File: src/rtl/half_adder_pkg.sv
`default_nettype none
// +----------------------------------------------------------------------+
// | half_adder_pkg : default lane count and counter width                |
// | Rev 1.0                                                              |
// +----------------------------------------------------------------------+
package half_adder_pkg;
   localparam int HA_WIDTH = 1;
   localparam int HA_CNT_W = 16;
endpackage : half_adder_pkg
`default_nettype wire

File: src/rtl/half_adder_core_if.sv
`default_nettype none
// +----------------------------------------------------------------------+
// | half_adder_core_if : operand, result and status bundle               |
// | Rev 1.0                                                              |
// +----------------------------------------------------------------------+
interface half_adder_core_if
   import half_adder_pkg::*;
#(
   parameter int WIDTH = HA_WIDTH,
   parameter int CNT_W = HA_CNT_W
);
   logic [WIDTH-1:0] a;
   logic [WIDTH-1:0] b;
   logic             in_valid;
   logic [WIDTH-1:0] sum;
   logic [WIDTH-1:0] carry;
   logic [WIDTH-1:0] sum_q;
   logic [WIDTH-1:0] carry_q;
   logic             out_valid;
   logic [CNT_W-1:0] carry_cnt;

   modport master (
      output a, b, in_valid,
      input  sum, carry, sum_q, carry_q, out_valid, carry_cnt
   );

   modport slave (
      input  a, b, in_valid,
      output sum, carry, sum_q, carry_q, out_valid, carry_cnt
   );
endinterface : half_adder_core_if
`default_nettype wire

File: src/rtl/half_adder_bit.sv
`default_nettype none
// +----------------------------------------------------------------------+
// | half_adder_bit : single-lane combinational half adder                |
// | Rev 1.0                                                              |
// +----------------------------------------------------------------------+
module half_adder_bit (
   input  wire logic a_i,
   input  wire logic b_i,
   output logic      sum_o,
   output logic      carry_o
);
   assign sum_o   = a_i ^ b_i;
   assign carry_o = a_i & b_i;
endmodule : half_adder_bit
`default_nettype wire

File: src/rtl/half_adder_core.sv
`default_nettype none
// +----------------------------------------------------------------------+
// | half_adder_core : WIDTH independent half-adder lanes with registered |
// | copy, valid flag and saturating carry-event counter                  |
// | Rev 1.0                                                              |
// +----------------------------------------------------------------------+
module half_adder_core
   import half_adder_pkg::*;
#(
   parameter int WIDTH = HA_WIDTH,
   parameter int CNT_W = HA_CNT_W
) (
   input  wire logic     clk,
   input  wire logic     rst_n,
   half_adder_core_if.slave bus
);
   localparam logic [CNT_W-1:0] C_CNT_MAX = {CNT_W{1'b1}};
   localparam logic [CNT_W-1:0] C_CNT_ONE = {{(CNT_W-1){1'b0}}, 1'b1};

   logic [WIDTH-1:0] w_sum;
   logic [WIDTH-1:0] w_carry;

   logic [WIDTH-1:0] sum_q,       sum_d;
   logic [WIDTH-1:0] carry_q,     carry_d;
   logic             valid_q,     valid_d;
   logic [CNT_W-1:0] carry_cnt_q, carry_cnt_d;

   for (genvar i = 0; i < WIDTH; i++) begin : g_lane
      half_adder_bit u_bit (
         .a_i     (bus.a[i]),
         .b_i     (bus.b[i]),
         .sum_o   (w_sum[i]),
         .carry_o (w_carry[i])
      );
   end

   always_comb begin
      sum_d       = sum_q;
      carry_d     = carry_q;
      valid_d     = 1'b0;
      carry_cnt_d = carry_cnt_q;
      if (bus.in_valid) begin
         sum_d   = w_sum;
         carry_d = w_carry;
         valid_d = 1'b1;
         // Counter sticks at all-ones rather than wrapping.
         if ((|w_carry) && (carry_cnt_q != C_CNT_MAX)) begin
            carry_cnt_d = carry_cnt_q + C_CNT_ONE;
         end
      end
   end

   always_ff @(posedge clk or negedge rst_n) begin
      if (!rst_n) begin
         sum_q       <= '0;
         carry_q     <= '0;
         valid_q     <= 1'b0;
         carry_cnt_q <= '0;
      end else begin
         sum_q       <= sum_d;
         carry_q     <= carry_d;
         valid_q     <= valid_d;
         carry_cnt_q <= carry_cnt_d;
      end
   end

   assign bus.sum       = w_sum;
   assign bus.carry     = w_carry;
   assign bus.sum_q     = sum_q;
   assign bus.carry_q   = carry_q;
   assign bus.out_valid = valid_q;
   assign bus.carry_cnt = carry_cnt_q;
endmodule : half_adder_core
`default_nettype wire

File: src/flat_wrapper.sv
// flat-port wrapper written by rule: the top's interface ports become plain ports
module half_adder_core_flat import half_adder_pkg::*;
#(
   parameter int WIDTH = HA_WIDTH,
   parameter int CNT_W = HA_CNT_W
)
  (clk, rst_n, bus_a, bus_b, bus_in_valid, bus_sum, bus_carry, bus_sum_q, bus_carry_q, bus_out_valid, bus_carry_cnt);
  half_adder_core_if #(.WIDTH(WIDTH), .CNT_W(CNT_W)) bus_i ();
  input  wire logic clk;
  input  wire logic rst_n;
  input wire logic [$bits(bus_i.a)-1:0] bus_a;
  input wire logic [$bits(bus_i.b)-1:0] bus_b;
  input wire logic [$bits(bus_i.in_valid)-1:0] bus_in_valid;
  output wire logic [$bits(bus_i.sum)-1:0] bus_sum;
  output wire logic [$bits(bus_i.carry)-1:0] bus_carry;
  output wire logic [$bits(bus_i.sum_q)-1:0] bus_sum_q;
  output wire logic [$bits(bus_i.carry_q)-1:0] bus_carry_q;
  output wire logic [$bits(bus_i.out_valid)-1:0] bus_out_valid;
  output wire logic [$bits(bus_i.carry_cnt)-1:0] bus_carry_cnt;
  assign bus_i.a = bus_a;
  assign bus_i.b = bus_b;
  assign bus_i.in_valid = bus_in_valid;
  assign bus_sum = bus_i.sum;
  assign bus_carry = bus_i.carry;
  assign bus_sum_q = bus_i.sum_q;
  assign bus_carry_q = bus_i.carry_q;
  assign bus_out_valid = bus_i.out_valid;
  assign bus_carry_cnt = bus_i.carry_cnt;
  half_adder_core #(.WIDTH(WIDTH), .CNT_W(CNT_W)) u_core (.clk(clk), .rst_n(rst_n), .bus(bus_i));
endmodule
File: config.mk
export PLATFORM = ihp-sg13g2
export DESIGN_NAME = half_adder_core_flat
export DESIGN_NICKNAME = d
export VERILOG_FILES = /design/src/rtl/half_adder_pkg.sv /design/src/rtl/half_adder_core_if.sv /design/src/rtl/half_adder_bit.sv /design/src/rtl/half_adder_core.sv /design/src/flat_wrapper.sv
export SDC_FILE = /design/constraint.sdc
export NUM_CORES = 1
export LEC_CHECK = 0
export BUFFER_PORTS_ARGS = -buffer_cell sg13g2_buf_2
export CAP_MARGIN = 40
export CORE_MARGIN = 24
export CORE_UTILIZATION = 35
export CTS_BUF_LIST = sg13g2_buf_4
export DETAILED_ROUTE_END_ITERATION = 10
export PLACE_DENSITY_LB_ADDON = 0.08
export SLEW_MARGIN = 40
export SYNTH_ARGS = -nofsm -noshare
export SYNTH_HDL_FRONTEND = slang
export SYNTH_SLANG_ARGS = --single-unit
File: constraint.sdc
create_clock -name clk -period 1.1 [get_ports clk]
set_input_delay 0.22 -clock clk [delete_from_list [all_inputs] [get_ports clk]]
set_output_delay 0.22 -clock clk [all_outputs]
set_load 0.03 [all_outputs]
==> results of run 1 <==
-- synth_stat cells --
library cell	number
nand4_1	3
nor4_1	1
or4_1	1
a21oi_1	8
xnor2_1	3
or2_1	1
mux2_2	1
nor2_1	8
inv_1	6
a21o_1	1
and3_1	4
nand2b_1	1
o21ai_1	1
mux2_1	2
xor2_1	4
nand3_1	5
dfrbpq_1	19
nand2_1	4
nor3_1	4
and2_1	4
nor2_2	1
nor3_2	2
nand3b_1	1
-- sequential cells by signal (all words and copies together), names as in the netlist --
| signal | count |
|---|---|
| u_core.bus.sum_q | 1 |
| u_core.bus.carry_q | 1 |
| u_core.bus.out_valid | 1 |
| u_core.bus.carry_cnt | 16 |
-- critical path, stage by stage, from the launching register on --
cell	delay, ps
dfrbpq_2	190
nand3_1	110
or4_1	300
nor3_2	120
mux2_2	190
-- cell families (layout without fill, tap and decap cells) --
family	after synthesis	count (layout)	synth area share, %
xor+xnor	7	7	6.335
mux	3	3	3.507
flops	19	19	58.03
buf+inv	6	62	2.036
compound gates	10	10	5.882
simple gates	40	40	24.21
-- per-stage QoR --
stage          power (uW)  setup WS (ps)  instances
2_1_floorplan        1339         0.8510         85
3_3_place_gp         1525          6.872        131
3_5_place_dp         1534         -6.735        131
4_1_cts              1879          30.59        139
5_1_grt              1979         -9.221        141
6_report             1874          76.27        141
-- path summary, 6_finish.rpt --
check                      slack, ps                    start                  endpoint
max                               80  u_core.bus.carry_cnt[2]  u_core.bus.carry_cnt[13]
min                              230                    rst_n  u_core.bus.carry_cnt[12]
max reg2reg                       80  u_core.bus.carry_cnt[2]  u_core.bus.carry_cnt[13]
min reg2reg                      290       u_core.bus.carry_q        u_core.bus.carry_q
max in group asynchronous        580                    rst_n   u_core.bus.carry_cnt[0]
min in group clk                 240             bus_in_valid      u_core.bus.out_valid
-- timing repair --
action / 4_1_cts / 5_1_grt
endpoints found under the setup margin: 0 / 6
gates resized for setup: 0 / 4
setup buffers: 0 / 2
endpoints found under the hold margin: 0 / 0
-- final cells by class --
type	count	share of cell area [%]
multi-input cells	60	30.51
flip-flops and latches	19	44.77
clock inverters	3	0.7779
repair buffers	48	18.93
clock buffers	5	3.457
inverters	6	1.556
-- power by group through the flow --
stage / logic, uW / registers [uW] / clock network [uW]
floorplan: 97.9 / 1240 / 0
global placement: 410 / 1110 / 0
detailed placement: 417 / 1120 / 0
CTS: 417 / 1110 / 355
global route: 471 / 1120 / 386
finish: 419 / 1110 / 344
-- metal layers --
layer   vias to the layer above  share of wire [%]  global-route usage [%]  wire length [um]
Metal5                        -                  0                       0                 0
Metal4                        0                1.4                       0                44
Metal3                        6                 49                   6.343              1594
Metal2                      351                 49                   8.041              1592
Metal1                      419                  -                       -                 -
==> metrics.csv, run 1 <==
metric;value;unit
Ports;26;
antenna cells;0;
Highest Clock Rate;976.8;MHz
final setup fails;0;
RSZ-0062 raised after global routing;yes;
GRT Util Overall;3.553;%
worst hold slack;226.0;ps
Final Skew;7.813;ps
Worst Tran Pin Value;230.6;ps
pwr dens;892.8;nW/um2
Pint;1400;uW
vias in the first global route;842;
Post-CTS Hold Buffers;0;
CTS buffer count;5;
sequential area share after synthesis;58.03;%
Routed Wire Length;3230;um
clock network power share;18.3;%
Finished Cell Area;2099;um2
Die H;115.7;um
Port Buffer Count;25;
chip width;115.7;um
Synth area leader;dfrbpq_1;
# nets final;145;
H-tree levels;2;
Clock Sinks;19;
drt pass-1 iters;4;
status;complete, no violations;
fill cell count;277;
initial core utilization;36.88;%
GRT Residual Overflow;0;
Sequential Power Share;59.3;%
dpl cell area;1989;um2
RePlAce Congestion;0.5318;
final core utilization;48.27;%
fraction of layout cells with a size suffix above 1;29.08;%
Syn-to-layout area delta;30.88;%
area of the multi-input gates;640.5;um2
n_taps;0;
leading cell type in the layout, fill and taps excluded;buf_2;
antenna violations before repair;0;
clk slew on worst S/H paths;40;ps
Final Hold Vio Count;0;
# DRC;0;
Worst EP required;1180;ps
syn_area_per_cell;18.87;um2
max-slew violations;0;
Final TNS setup;0;ps
Sw Share;25.28;%
first-pass GRT wire length;5191;um
P_leak;0.1455;uW
Synth cell types;23;
Avg WL per Cell;22.91;um
vias per inst;5.504;
Iter 0 DRT Violations;65;
Max VDD drop;9.045;mV
Tmin final;1024;ps
Worst Path Arrival;1100;ps
Comb power frac;22.4;%
Worst Path Class, Setup;reg2reg;
post-synth top area share;58.03;%
most frequent cells in the layout;buf_2 (27), buf_1 (21), dfrbpq_1 (14);
register area;939.9;um2
Clock Path Buffers;2;
Yosys warnings;1;
period utilization;93.07;%
net switching power;473.8;uW
Vias;776;
largest fanout on the critical path;5;
pin count of the biggest net entering global routing;9;
reg2reg path depth;4;
core area;4349;um2
post-synthesis instance total;85;
Row Count;17;
ANT nets after route;0;
Hold Path Class;in2async;
clock latency on the worst-skew pair;190;ps
Max-cap violations;0;
Yosys reg bits;19;
Mapped Nets;90;
Die Footprint;13390;um2
Root Buffer;buf_4;
Worst setup EP type;flop;
Mapped Area;1604;um2
TritonCTS clock tree;done;
max-fanout violation count;0;
leading post-synthesis cells by cell area;dfrbpq_1 (58%), a21oi_1 (4.5%), nor2_1 (3.6%), xor2_1 (3.6%), and3_1 (3.2%);
CP Launch Type;flop;
Slew headroom;90.80;%
Final HPWL DP;2596;um
(Power assumes the default switching activity.)
==> run 2: changes to the inputs <==
Settings changed: ABC_CLOCK_PERIOD_IN_PS set to 1100, PLACE_DENSITY_LB_ADDON 0.08 to 0.3.
==> run 2 against run 1 <==
  * Clock power down 2%
  * Clock-buffer cell count unchanged
  * Global-route usage is 0.052 points lower
  * Via count rose by 0.13%
  * Total power down 1.1%
  * Critical path depth up 1
  * Utilization barely moved
==> metrics.csv, run 2 (synthesis results as in run 1) <==
metric;value;unit;change
Most Crowded Layer GR;Metal2;;
Post-CTS Hold Buffers;0;;unchanged
Metal4 global-route usage;0;%;unchanged
Clock Path Buffers;2;;unchanged
clk slew on worst S/H paths;40;ps;about the same
grt Metal3 use;5.638;%;-0.70 points
Worst R2R Start;u_core.bus.carry_cnt[9];;
first-pass GRT wire length;5155;um;-0.69%
Worst setup EP type;flop;;
max-slew violations;0;;unchanged
Final TNS setup;0;ps;unchanged
vias per inst;5.590;;+1.6%
Ports;26;;unchanged
Sw Share;25.24;%;-0.045 points
vias in the first global route;829;;-1.5%
max-fanout violation count;0;;unchanged
final core utilization;48.31;%;about the same
Die H;115.7;um;unchanged
reg2reg end;u_core.bus.carry_cnt[13];;
n_taps;0;;unchanged
Root Buffer;buf_4;;
Tmin final;1071;ps;+47.44 ps
Metal4 WL;1;um;-98%
Vias;777;;+0.13%
Worst Path Arrival;1140;ps;+40 ps
Slew headroom;91.74;%;+0.93 points
Highest Clock Rate;933.6;MHz;-4.4%
Crit path buffers/inverters;1;;+1
CP Cell Sequence;nand4_1 -> or4_1 -> buf_4 -> nor3_2 -> mux2_2;;
GRT Util Overall;3.501;%;-0.052 points
GRT Metal2 Usage;8.729;%;+0.69 points
most frequent cells in the layout;buf_2 (27), buf_1 (18), dfrbpq_1 (15);;
Routed Wire Length;3288;um;+1.8%
dpl cell area;1967;um2;-1.1%
Finished Cell Area;2101;um2;about the same
pin count of the biggest net entering global routing;9;;unchanged
Max VDD drop;8.873;mV;-1.9%
status;complete, no violations;;
drt pass-1 iters;4;;unchanged
largest fanout on the critical path;5;;unchanged
Final Skew;6.213;ps;-1.600 ps
P_leak;0.1496;uW;+2.8%
CP max stage cell;or4_1;;
Syn-to-layout area delta;31.00;%;about the same
Iter 0 DRT Violations;38;;-42%
Final Hold Vio Count;0;;unchanged
cell family with most CP delay;simple AND/OR/NAND/NOR gates;;
RePlAce Congestion;0.5246;;-1.4%
Hold Path Class;in2reg;;
CTS buffer count;5;;unchanged
max reg flops;16;;unchanged
# DRC;0;;unchanged
Worst Path Class, Setup;reg2reg;;
clock network power share;18.1;%;-0.2 points
TritonCTS clock tree;done;;
Clock Sinks;19;;unchanged
WL Metal2;1826;um;+15%
fraction of layout cells with a size suffix above 1;30.94;%;+1.9 points
H-tree levels;2;;unchanged
net switching power;467.7;uW;-1.3%
Metal3 WL;1460;um;-8.4%
initial core utilization;36.88;%;unchanged
core area;4349;um2;unchanged
Sequential Power Share;60.0;%;+0.7 points
Hold EP;u_core.bus.out_valid;;
leading cell type in the layout, fill and taps excluded;buf_2;;
Pint;1385;uW;-1.1%
antenna cells;0;;unchanged
Max-cap violations;0;;unchanged
Final HPWL DP;2639;um;+1.7%
HP Start;bus_in_valid;;
GRT Residual Overflow;0;;unchanged
clock latency on the worst-skew pair;190;ps;about the same
Row Count;17;;unchanged
Avg WL per Cell;23.65;um;+3.3%
Comb power frac;21.9;%;-0.5 points
worst hold path depth;2;;
ANT nets after route;0;;unchanged
# nets final;143;;-1.4%
Worst EP required;1170;ps;about the same
R2R setup slack;30;ps;-50 ps
CP Launch Type;flop;;
period utilization;97.38;%;+4.3 points
Port Buffer Count;25;;unchanged
reg2reg path depth;5;;+1
chip width;115.7;um;unchanged
Crit path largest cell delay;230;ps;-70 ps
Die Footprint;13390;um2;unchanged
antenna violations before repair;0;;unchanged
final setup fails;0;;unchanged
pwr dens;882.0;nW/um2;-1.2%
Worst Tran Pin Value;207.2;ps;-23.43 ps
## run 2: layer usage
layer / vias to the layer above / part of all wire, %
Metal5: - / 0
Metal3: 2 / 44
Metal4: 0 / 0.030
Metal1: 417 / -
Metal2: 358 / 56
## run 2: stage by stage
| stage | std cells | hold WS [ps] | worst slack [ps] | power [uW] |
|---|---|---|---|---|
| after detailed placement | 128 | 301.0 | -5.354 | 1528 |
| after global routing | 139 | 238.9 | -15.68 | 1941 |
| after CTS | 136 | 239.0 | 9.202 | 1860 |
| final | 139 | 241.9 | 28.83 | 1853 |
| after global placement | 128 | 293.0 | 6.877 | 1514 |
| after floorplan | 85 | 252.2 | 0.8510 | 1339 |
## run 2: repair_timing
action | CTS | global route
setup endpoints to repair | 0 | 7
setup buffers | 0 | 3
resized for setup | 0 | 5
## run 2: area by class of cell
class | count | area [um2]
Fill cell | 265 | 2248
Multi-Input combinational cell | 60 | 651.4
Timing Repair Buffer | 46 | 390.1
Clock inverter | 3 | 16.33
Clock buffer | 5 | 72.58
Sequential cell | 19 | 938.0
Inverter | 6 | 32.66
## run 2: worst max-delay path by stage
stage / start / end / slack [ps] / cells past startpoint
3_3_place_gp: bus_in_valid / u_core.bus.carry_cnt[13] / 7 / 5
5_1_grt: u_core.bus.carry_cnt[9] / u_core.bus.carry_cnt[13] / -20 / 5
4_1_cts: u_core.bus.carry_cnt[9] / u_core.bus.carry_cnt[13] / 9 / 4
6_report: u_core.bus.carry_cnt[9] / u_core.bus.carry_cnt[13] / 30 / 5
3_5_place_dp: bus_in_valid / u_core.bus.carry_cnt[13] / -5 / 5
2_1_floorplan: u_core.bus.carry_cnt[4] / u_core.bus.carry_cnt[13] / 0.9 / 4
## run 2: power by group through the flow
stage | sequential, uW | clock, uW | combinational, uW
CTS | 1110 | 339 | 410
detailed placement | 1120 | 0 | 408
floorplan | 1240 | 0 | 97.9
finish | 1110 | 336 | 406
global placement | 1120 | 0 | 397
global route | 1120 | 369 | 452
